## src/rtl/spi_reg_bridge_pkg.sv

```systemverilog
// spi_bridge_pkg: shared types and constants for the SPI register bridge.
//   state_e        frame-level FSM states
//   RW_BIT         command-byte bit selecting read (1) or write (0)
//   FRAME_BITS     SCLK rises in a complete frame (command + data byte)
//   CNT_W          width of the SCLK rise counter
//   abortable()    states in which a CS_n deassertion aborts the frame
package spi_bridge_pkg;

  typedef enum logic [2:0] {
    ST_IDLE,
    ST_CMD,
    ST_RD_REQ,
    ST_RD_LOAD,
    ST_RDATA,
    ST_WDATA,
    ST_WR,
    ST_DONE
  } state_e;

  localparam int RW_BIT     = 7;
  localparam int FRAME_BITS = 16;
  localparam int CNT_W      = $clog2(FRAME_BITS + 1);

  // WR and DONE are past the point of no return: the frame has already
  // been fully received, so a CS_n rise there is a normal frame end.
  function automatic logic abortable(input state_e s);
    return (s == ST_CMD) || (s == ST_WDATA) || (s == ST_RD_REQ) ||
           (s == ST_RD_LOAD) || (s == ST_RDATA);
  endfunction

endpackage

```

## src/rtl/spi_reg_bridge_sync_edge.sv

```systemverilog
// sync_edge: two-flop synchroniser for an asynchronous pin plus a history
// flop for single-cycle edge detection in the system clock domain.
//   clk_i   system clock
//   rst_ni  synchronous active-low reset (all flops clear to 0)
//   d_i     asynchronous input pin
//   q_o     synchronised level
//   rise_o  one-cycle pulse on a synchronised 0->1 transition
//   fall_o  one-cycle pulse on a synchronised 1->0 transition
module sync_edge (
  input  logic clk_i,
  input  logic rst_ni,
  input  logic d_i,
  output logic q_o,
  output logic rise_o,
  output logic fall_o
);

  logic meta_q, sync_q, hist_q;

  // Clearing to 0 matters for CS_n: a stale 1 after reset would look like
  // an idle bus and re-arm the bridge in the middle of a host frame.
  always_ff @(posedge clk_i) begin
    if (!rst_ni) begin
      meta_q <= 1'b0;
      sync_q <= 1'b0;
      hist_q <= 1'b0;
    end else begin
      meta_q <= d_i;
      sync_q <= meta_q;
      hist_q <= sync_q;
    end
  end

  assign q_o    = sync_q;
  assign rise_o = sync_q & ~hist_q;
  assign fall_o = ~sync_q & hist_q;

endmodule

```

## src/rtl/spi_reg_bridge.sv

```systemverilog
// spi_reg_bridge: SPI mode-0 slave (MSB first) that decodes two-byte host
// frames into single-cycle register strobes for reg_file. The SPI pins are
// oversampled on the system clock; nothing runs on SCLK.
//   clock, reset_n   system clock, synchronous active-low reset
//   spi_sclk/cs_n/mosi  asynchronous host pins; spi_miso slave data out
//   address, wr_data held register address / write data
//   write_en, read_en   one-cycle strobes toward reg_file
//   rd_data             reg_file read data, valid the cycle after read_en
//   frame_err           one-cycle pulse when a frame is aborted
// Frame: byte 0 = {R/W, reserved, addr[5:0]}; byte 1 = write data on MOSI
// or read data on MISO.
module spi_reg_bridge
  import spi_bridge_pkg::*;
#(
  parameter int ADDR_W = 6,
  parameter int DATA_W = 8
) (
  input  logic              clock,
  input  logic              reset_n,
  input  logic              spi_sclk,
  input  logic              spi_cs_n,
  input  logic              spi_mosi,
  output logic              spi_miso,
  output logic [ADDR_W-1:0] address,
  output logic              write_en,
  output logic [DATA_W-1:0] wr_data,
  output logic              read_en,
  input  logic [DATA_W-1:0] rd_data,
  output logic              frame_err
);

  logic sclk_lvl, sclk_rise, sclk_fall;
  logic cs_lvl, cs_rise, cs_fall;

  sync_edge u_sclk_sync (
    .clk_i  (clock),
    .rst_ni (reset_n),
    .d_i    (spi_sclk),
    .q_o    (sclk_lvl),
    .rise_o (sclk_rise),
    .fall_o (sclk_fall)
  );

  sync_edge u_cs_sync (
    .clk_i  (clock),
    .rst_ni (reset_n),
    .d_i    (spi_cs_n),
    .q_o    (cs_lvl),
    .rise_o (cs_rise),
    .fall_o (cs_fall)
  );

  // Framing works from the CS_n level; its edges are not needed.
  logic unused_sync;
  assign unused_sync = sclk_lvl ^ cs_rise ^ cs_fall;

  // MOSI only needs the synchroniser; it is sampled on SCLK rise detects,
  // which share the same two-flop latency.
  logic mosi_meta_q, mosi_sync_q;

  always_ff @(posedge clock) begin
    if (!reset_n) begin
      mosi_meta_q <= 1'b0;
      mosi_sync_q <= 1'b0;
    end else begin
      mosi_meta_q <= spi_mosi;
      mosi_sync_q <= mosi_meta_q;
    end
  end

  state_e            state_q;
  logic              armed_q;
  logic [CNT_W-1:0]  cnt_q;
  logic [DATA_W-1:0] sh_q;
  logic [DATA_W-1:0] miso_sh_q;
  logic [ADDR_W-1:0] address_q;
  logic [DATA_W-1:0] wr_data_q;
  logic              write_en_q, read_en_q, miso_q, frame_err_q;

  // Byte value including the bit arriving on this SCLK rise.
  logic [DATA_W-1:0] byte_d;
  assign byte_d = {sh_q[DATA_W-2:0], mosi_sync_q};

  always_ff @(posedge clock) begin
    if (!reset_n) begin
      state_q     <= ST_IDLE;
      armed_q     <= 1'b0;
      cnt_q       <= '0;
      sh_q        <= '0;
      miso_sh_q   <= '0;
      address_q   <= '0;
      wr_data_q   <= '0;
      write_en_q  <= 1'b0;
      read_en_q   <= 1'b0;
      miso_q      <= 1'b0;
      frame_err_q <= 1'b0;
    end else begin
      write_en_q  <= 1'b0;
      read_en_q   <= 1'b0;
      frame_err_q <= 1'b0;

      // Only an observed idle bus arms the bridge, so a reset released
      // with CS_n low never picks up the tail of the interrupted frame.
      if (cs_lvl) armed_q <= 1'b1;

      // Abort takes priority over a same-cycle SCLK rise, so a CS_n rise
      // coinciding with the 16th rise still suppresses the write.
      if (cs_lvl && abortable(state_q)) begin
        state_q     <= ST_IDLE;
        frame_err_q <= 1'b1;
        miso_q      <= 1'b0;
      end else begin
        case (state_q)
          ST_IDLE: begin
            miso_q <= 1'b0;
            if (armed_q && !cs_lvl) begin
              state_q <= ST_CMD;
              cnt_q   <= '0;
              sh_q    <= '0;
            end
          end

          ST_CMD: begin
            miso_q <= 1'b0;
            if (sclk_rise) begin
              sh_q  <= byte_d;
              cnt_q <= cnt_q + CNT_W'(1);
              if (cnt_q == CNT_W'(DATA_W - 1)) begin
                address_q <= byte_d[ADDR_W-1:0];
                // read_en is set on the transition so it is high during
                // RD_REQ, one cycle after the 8th rise is detected.
                if (byte_d[RW_BIT]) begin
                  state_q   <= ST_RD_REQ;
                  read_en_q <= 1'b1;
                end else begin
                  state_q <= ST_WDATA;
                end
              end
            end
          end

          ST_RD_REQ: begin
            miso_q  <= 1'b0;
            state_q <= ST_RD_LOAD;
          end

          ST_RD_LOAD: begin
            miso_sh_q <= rd_data;
            miso_q    <= rd_data[DATA_W-1];
            state_q   <= ST_RDATA;
          end

          ST_RDATA: begin
            if (sclk_rise) begin
              cnt_q <= cnt_q + CNT_W'(1);
              if (cnt_q == CNT_W'(FRAME_BITS - 1)) begin
                state_q <= ST_DONE;
                miso_q  <= 1'b0;
              end
            end else if (sclk_fall && (cnt_q > CNT_W'(DATA_W))) begin
              // The MSB was driven at load time and must survive the fall
              // right after the 8th rise; only later falls advance MISO.
              miso_sh_q <= {miso_sh_q[DATA_W-2:0], 1'b0};
              miso_q    <= miso_sh_q[DATA_W-2];
            end
          end

          ST_WDATA: begin
            miso_q <= 1'b0;
            if (sclk_rise) begin
              sh_q  <= byte_d;
              cnt_q <= cnt_q + CNT_W'(1);
              if (cnt_q == CNT_W'(FRAME_BITS - 1)) begin
                wr_data_q  <= byte_d;
                write_en_q <= 1'b1;
                state_q    <= ST_WR;
              end
            end
          end

          ST_WR: begin
            miso_q  <= 1'b0;
            state_q <= ST_DONE;
          end

          ST_DONE: begin
            miso_q <= 1'b0;
            if (cs_lvl) state_q <= ST_IDLE;
          end

          default: begin
            miso_q  <= 1'b0;
            state_q <= ST_IDLE;
          end
        endcase
      end
    end
  end

  assign spi_miso  = miso_q;
  assign address   = address_q;
  assign write_en  = write_en_q;
  assign wr_data   = wr_data_q;
  assign read_en   = read_en_q;
  assign frame_err = frame_err_q;

endmodule

```

## config.mk

```make
export PLATFORM = asap7
export DESIGN_NAME = spi_reg_bridge
export DESIGN_NICKNAME = d
export VERILOG_FILES = /design/src/rtl/spi_reg_bridge_pkg.sv /design/src/rtl/spi_reg_bridge_sync_edge.sv /design/src/rtl/spi_reg_bridge.sv
export SDC_FILE = /design/constraint.sdc
export NUM_CORES = 1
export LEC_CHECK = 0
export ABC_AREA = 0
export BUFFER_PORTS_ARGS = -buffer_cell BUFx4_ASAP7_75t_R
export CAP_MARGIN = 20
export CORE_ASPECT_RATIO = 0.9
export CORE_MARGIN = 2
export CORE_UTILIZATION = 53
export CORNER = TC
export DETAILED_ROUTE_END_ITERATION = 6
export PLACE_DENSITY = 0.8
export REMOVE_ABC_BUFFERS = 1
export SLEW_MARGIN = 10
export SYNTH_ARGS = -nofsm -noshare
export SYNTH_HDL_FRONTEND = slang
export SYNTH_HIERARCHICAL = 1
export SYNTH_MINIMUM_KEEP_SIZE = 0
export SYNTH_SLANG_ARGS = --single-unit
```

## constraint.sdc

```tcl
# times in ps, capacitances in fF
create_clock -name clock -period 340 [get_ports clock]
set_input_delay 34 -clock clock [delete_from_list [all_inputs] [get_ports clock]]
set_output_delay 34 -clock clock [all_outputs]
set_load 2 [all_outputs]
```

==> flow_summary.ini, run 1 <==
[status]
status = finished, final reports clean

[sta]
fin_skew_ps = 5.81
min_period_ps = 308
final_max_slew_viol_count = 0
rsz0062_at_grt = false
finalCritPeriodShare_pct = 90.5
final.setup.worst_slack_ps = 32.3
worst_pin_slew_ps = 100
hold_violations = 0
max_freq_mhz = 3250
timing.slew.headroom_pct = 68.6
whs_ps = 12.9
finalSetupViolCount = 0

[worst_setup_path]
start_kind = register
cp_cell_sequence = NAND2x1, NOR2x1, OA211x2, NAND2x1, OA211x2
worst-path-buf-inv = 0
r2r_cells = 5
critPathArrivalTime_ps = 352
critical-path-top-delay-family = simple AND/OR/NAND/NOR gates
r2r-start = state_q[0]
critPathLaunch = state_q[0]
crit_cells = 5
crit_type = reg2reg
critPathMaxFanout = 12
slowest_delay_ps = 97
crit_slowest_cell = DFFHQNx1
r2r_end = spi_miso
crit_required_ps = 384
cp-end-kind = register
rrSetupSlack_ps = 32
crit_end = spi_miso

[route]
drt_iter0_drc = 77
vias = 2194
vias_per_cell = 6.29
drtPass1Iterations = 3
wirelength_um = 534
wl_per_cell_um = 1.53
route.m3.wl_um = 243
final_antenna_net_count = 0
wl_m2_um = 221
route.m4.wl_um = 37
remaining_drc_errors = 0

[cells_and_area]
drive_gt1_share_pct = 40.0
syn_to_final_growth_pct = 13.8
seqCellArea_sq_um = 14.0
layout_common_cells = DFFHQNx1 (48), INVx1 (46), BUFx4 (30)
layout_commonest_cell = DFFHQNx1
final_nets = 307
postLayoutCoreUtil_pct = 62.9
multi_input_area_sq_um = 15.7
fill_cells = 350
n_antenna_cell = 0

[clock_tree]
cts.sinks = 48
cts_max_level = 2
cts_made_buffers = 5
path_clk_slew_ps = 43
cts_root_buffer = BUFx2
cts_tree = built
clock_latency_ps = 57
cts.path.max_buffers = 2

[placed_design]
pre_cts_ws_ps = 41.2
gp_congestion = 0.549
dp_hpwl_um = 391
port_buffers = 30

[yosys]
synthesis.instances = 265
synth_warnings = 34
synth.avg_cell_area_sq_um = 0.126
syn-cell-area_sq_um = 33.3

[die]
pin_count = 31
core_area_sq_um = 60.2
die_w_um = 12.4
start_util_pct = 55.3
fp.dieH_um = 11.5
die-area_sq_um = 142
rows = 27

[pwr]
p_per_area_nw_per_um2 = 7150
peakVddDrop_v = 0.00195
p_leak_nw = 38.7

[run]
maxCapViolCount = 0

[hold_path]
min_path_cells = 3
hp-class = in2reg

[grt]
overflow = 0
grt_pass1_wl_um = 900
grt_use_total_pct = 4.71
grt_max_degree = 49
grt_pass1_vias = 1987
cell type report:
| cell class | count | share of cell area [%] |
|---|---|---|
| clock buffer | 7 | 1.58 |
| clock inverter | 1 | 0.192 |
| inverter | 50 | 6.08 |
| multi-input combinational | 152 | 41.5 |
| sequential | 48 | 37.0 |
| tap | 54 | 4.16 |
| timing repair buffer | 37 | 9.58 |
per-layer routing:
| metal | vias up | GRT usage (%) | part of all wire, % |
|---|---|---|---|
| M1 | 940 | - | - |
| M2 | 1130 | 10.9 | 41 |
| M3 | 97 | 8.46 | 46 |
| M4 | 27 | 1.47 | 6.9 |
| M5 | 0 | 2.33 | 5.8 |
| M6 | 0 | 0 | 0 |
| M7 | - | 0 | 0 |
metrics by stage:
stage	area [sq um]	TNS, ps	power (mW)	cells
3_5_place_dp	37.0	0	0.198	338
3_3_place_gp	37.0	0	0.198	338
4_1_cts	37.9	0	0.272	349
2_1_floorplan	32.0	-76.8	0.191	250
5_1_grt	37.9	0	0.278	349
6_report	37.9	0	0.271	349
tightest hold or removal path, stage by stage:
cell and delay, ps:
BUFx2 15, BUFx4 24, AND2x2 19
registers in the layout, indices dropped and copies added, names as in the netlist:
name,flops
u_sclk_sync/q_o,1
spi_miso,1
write_en,1
sh_q,7
read_en,1
state_q,3
u_sclk_sync/hist_q,1
mosi_sync_q,1
mosi_meta_q,1
address,6
u_cs_sync/meta_q,1
cnt_q,5
armed_q,1
frame_err,1
u_sclk_sync/meta_q,1
u_cs_sync/q_o,1
miso_sh_q,7
wr_data,8
worst min-delay path by stage:
| stage | from | to |
|---|---|---|
| after global routing | spi_mosi | mosi_meta_q |
| after floorplan | reset_n | frame_err |
| final | spi_mosi | mosi_meta_q |
| after CTS | spi_mosi | mosi_meta_q |
| after global placement | mosi_meta_q | mosi_sync_q |
| after detailed placement | mosi_meta_q | mosi_sync_q |
where the power goes:
part           internal [mW]  total, mW  switching [mW]
Sequential             0.167      0.169         0.00207
Combinational         0.0109     0.0220          0.0110
Clock                 0.0269     0.0799          0.0529
what timing repair did:
action                                 in CTS  in global routing
gates resized for setup                     0                  0
hold buffers                                3                  0
setup buffers                               0                  0
endpoints found under the hold margin       3                  0
Note: power is estimated with default switching activity, not from simulation.
==> run 2: changes to the inputs <==
Settings changed: MAX_ROUTING_LAYER from default to M5.
==> run 2 against run 1 <==
  * Sequential power about the same
  * Sequential share of layout area about the same
  * Fmax increased by 0.64%
==> flow_summary.ini, run 2 (synthesis results as in run 1) <==
[worst_setup_path]
crit_required_ps = 383
crit_slowest_cell = DFFHQNx1
critPathMaxFanout = 12
start_kind = register
critical-path-top-delay-family = simple AND/OR/NAND/NOR gates
crit_type = reg2reg
worst-path-buf-inv = 0
critPathArrivalTime_ps = 349
slowest_delay_ps = 96
cp_cell_sequence = NAND2x1, NOR2x1, OA211x2, NAND2x1, OA211x2
cp-end-kind = register

[cells_and_area]
n_antenna_cell = 0
drive_gt1_share_pct = 39.8
fill_cells = 323
final_area_sq_um = 37.8
postLayoutCoreUtil_pct = 62.8
final_nets = 307
largest_reg_flops = 8
layout_common_cells = DFFHQNx1 (48), INVx1 (46), BUFx4 (30)
syn_to_final_growth_pct = 13.7
layout_commonest_cell = DFFHQNx1

[grt]
grt_max_degree = 49
grt_pass1_wl_um = 886
grt_use_total_pct = 6.03
grt_pass1_vias = 2033
overflow = 0

[pwr]
p_per_area_nw_per_um2 = 7160
power_mw = 0.271
peakVddDrop_v = 0.00149
p_leak_nw = 38.7

[clock_tree]
cts_setup_buffers = 0
cts_made_buffers = 5
cts_resized = 0
cts.sinks = 48
cts.path.max_buffers = 2
path_clk_slew_ps = 40
cts_tree = built
holdBufCountCts = 3
clock_latency_ps = 56
cts_root_buffer = BUFx2
cts_max_level = 2

[route]
wl_per_cell_um = 1.54
remaining_drc_errors = 0
wirelength_um = 537
drt_iter0_drc = 62
vias_per_cell = 6.38
vias = 2221
final_antenna_net_count = 0
drtPass1Iterations = 4

[die]
rows = 27
pin_count = 31
start_util_pct = 55.3
die_w_um = 12.4
die-area_sq_um = 142
core_area_sq_um = 60.2
fp.dieH_um = 11.5

[sta]
final_max_slew_viol_count = 0
max_freq_mhz = 3270
timing.slew.headroom_pct = 69.4
finalCritPeriodShare_pct = 89.9
worst_pin_slew_ps = 97.9
min_period_ps = 306
fin_skew_ps = 5.82
hold_violations = 0
finalSetupViolCount = 0
rsz0062_at_grt = false

[placed_design]
dp_hpwl_um = 388
gp_congestion = 0.571
place_area_sq_um = 37.0
port_buffers = 30

[status]
status = finished, final reports clean

[hold_path]
hp-class = in2reg

[run]
maxCapViolCount = 0
run 2: cell types whose count changed in the layout (fill, tap and decap cells not counted), sizes merged:
| cell | change |
|---|---|
| INV | -1 |
run 2: power by group:
group	leakage, nW	internal (mW)	switching [mW]
registers	10.5	0.167	0.00204
clock network	0.716	0.0302	0.0497
logic	27.4	0.0109	0.0111
run 2: worst register-to-register path: cells and delay by family, from the launching register on:
family | cells | stage delay [ps]
AO/OA/AOI/OAI | 2 | 83
AND/OR/NAND/NOR | 3 | 115
flip-flops | 1 | 96
run 2: metrics by stage:
stage | instances | hold slack [ps] | setup slack (ps) | setup TNS [ps]
3_3_place_gp | 338 | 51.3 | 46.5 | 0
3_5_place_dp | 338 | 51.2 | 43.4 | 0
6_report | 348 | 13.8 | 34.3 | 0
5_1_grt | 348 | 9.02 | 19.7 | 0
2_1_floorplan | 250 | 35.9 | -11.8 | -76.8
4_1_cts | 348 | 12.8 | 37.7 | 0
run 2: path summary, 6_finish.rpt:
path | start | to | depth (start not counted) | slack [ps]
worst min register to register | mosi_meta_q | mosi_sync_q | 1 | 46
worst min-delay path | spi_mosi | mosi_meta_q | 3 | 14
worst max register to register | state_q[0] | spi_miso | 5 | 34
worst max-delay path | state_q[0] | spi_miso | 5 | 34
run 2: cell type report:
cell class / count / area, sq um / area share (%)
clock buffers: 7 / 0.642 / 1.69
inverters: 50 / 2.30 / 6.09
multi-input cells: 152 / 15.7 / 41.5
flip-flops and latches: 48 / 14.0 / 37.0
well taps: 54 / 1.57 / 4.16
repair buffers: 37 / 3.63 / 9.59
run 2: routing by layer:
layer | wire [um] | part of all wire [%] | global-route usage [%]
M7 | 0 | 0 | -
M4 | 35 | 6.5 | 1.16
M2 | 223 | 42 | 10.5
M3 | 245 | 46 | 8.35
M6 | 0 | 0 | -
M5 | 33 | 6.1 | 2.69
==> run 3: changes to the inputs <==
Settings changed: CORE_UTILIZATION 53 to 50, PLACE_DENSITY 0.8 to 0.77.
==> run 3 against run 2 <==
  * Worst setup slack better by 11 ps
  * Power grew 12%
  * Routed wire length increased by 4.3%
  * Critical path depth grew 3
  * Non-clock buffer count increased by 1
  * Count of clock-buffer cells in the layout stayed put
  * First-iteration DRC count up 110%
  * Core utilization is 3.2 points lower
  * Clock skew grew 0.25 ps
==> flow_summary.ini, run 3 (synthesis results as in run 1) <==
[sta]
finalSetupViolCount = 0
max_freq_mhz = 3390
worst_pin_slew_ps = 92.7
timing.slew.headroom_pct = 71.0
min_period_ps = 295
finalCritPeriodShare_pct = 86.8
tns_ps = 0
final.setup.worst_slack_ps = 44.8
rsz0062_at_grt = false
hold_violations = 0
final_max_slew_viol_count = 0
fin_skew_ps = 6.07

[die]
die_w_um = 12.6
pin_count = 31
fp.dieH_um = 11.7
rows = 28
die-area_sq_um = 148
core_area_sq_um = 64.5
start_util_pct = 51.6

[pwr]
swShare_pct = 22.3
seqPwrFrac_pct = 55.6
p_int_mw = 0.236
power_mw = 0.304
p_switching_mw = 0.0677
p_leak_nw = 39.8
p_per_area_nw_per_um2 = 7890
comb_power_share_pct = 7.5
p_clk_share_pct = 36.9
peakVddDrop_v = 0.00233

[cells_and_area]
layout_common_cells = DFFHQNx1 (48), INVx1 (46), BUFx4 (30)
layout_commonest_cell = DFFHQNx1
largest_reg_flops = 8
instances_no_fill = 352
final_area_sq_um = 38.5
final_nets = 308
syn_to_final_growth_pct = 15.6
n_antenna_cell = 0
drive_gt1_share_pct = 40.2
fill_cells = 357

[worst_setup_path]
cp-end-kind = register
start_kind = register
critPathMaxFanout = 13
rrSetupSlack_ps = 45
critPathArrivalTime_ps = 339
crit_type = reg2reg
crit_required_ps = 384

[grt]
grt_max_degree = 49
grt_use_total_pct = 6.15
overflow = 0
grt_pass1_wl_um = 941
grt_pass1_vias = 2096

[placed_design]
gp_congestion = 0.583
place_area_sq_um = 37.2
dp_hpwl_um = 411
place_inst = 341
port_buffers = 30
pre_cts_ws_ps = 53.4

[clock_tree]
cts_resized = 0
cts.sinks = 48
clock_latency_ps = 57
cts_setup_buffers = 0
cts_tree = built
path_clk_slew_ps = 46
cts.path.max_buffers = 2
cts_max_level = 2
cts_root_buffer = BUFx2
cts_made_buffers = 5

[route]
final_antenna_net_count = 0
wirelength_um = 560
vias = 2239
route.m4.wl_um = 38
wl_m2_um = 233
vias_per_cell = 6.36
route.m3.wl_um = 251
drtPass1Iterations = 3
remaining_drc_errors = 0
wl_per_cell_um = 1.59
drt_iter0_drc = 129

[hold_path]
hp-class = in2reg

[status]
status = finished, final reports clean

[run]
maxCapViolCount = 0
## run 3: final timing paths
path	startpoint	to	depth (start not counted)
worst max-delay path	u_sclk_sync/q_o	address[2]	8
worst min-delay path	spi_mosi	mosi_meta_q	3
worst max register to register	u_sclk_sync/q_o	address[2]	8
worst min register to register	mosi_meta_q	mosi_sync_q	1
## run 3: stage by stage
stage	util [%]	hold slack (ps)
final	59.7	10.9
after global routing	59.7	6.48
after CTS	59.7	8.49
after detailed placement	57.7	51.7
after global placement	57.7	51.7
after floorplan	-	35.9
## run 3: what timing repair did
item	4_1_cts	5_1_grt
hold buffers	3	0
endpoints found under the hold margin	3	0
setup endpoints to repair	0	0
## run 3: critical path, cell delays in order (launching register included)
cell,delay [ps]
DFFHQNx1,67
INVx4,14
AND2x4,22
INVx2,10
OR4x1,41
OR5x1,48
BUFx3,32
NAND2x1,16
OA211x2,28
## run 3: power by group through the flow
stage          combinational, mW  sequential [mW]  clock (mW)
5_1_grt                   0.0239            0.169       0.119
3_3_place_gp              0.0222            0.177           0
4_1_cts                   0.0228            0.169       0.114
6_report                  0.0228            0.169       0.112
2_1_floorplan             0.0140            0.177           0
3_5_place_dp              0.0222            0.176           0
## run 3: area by class of cell
class,instances,area (sq um),area share [%]
repair buffers,38,3.78,9.81
clock inverters,1,0.0729,0.189
flip-flops and latches,48,14.0,36.4
inverters,50,2.30,5.98
clock buffers,7,1.01,2.61
well taps,56,1.63,4.24
multi-input cells,152,15.7,40.8
## run 3: layer usage
layer	part of all wire [%]	track usage [%]
M2	42	10.7
M3	45	8.61
M4	6.8	1.39
M5	6.4	2.50
M6	0	-
M7	0	-
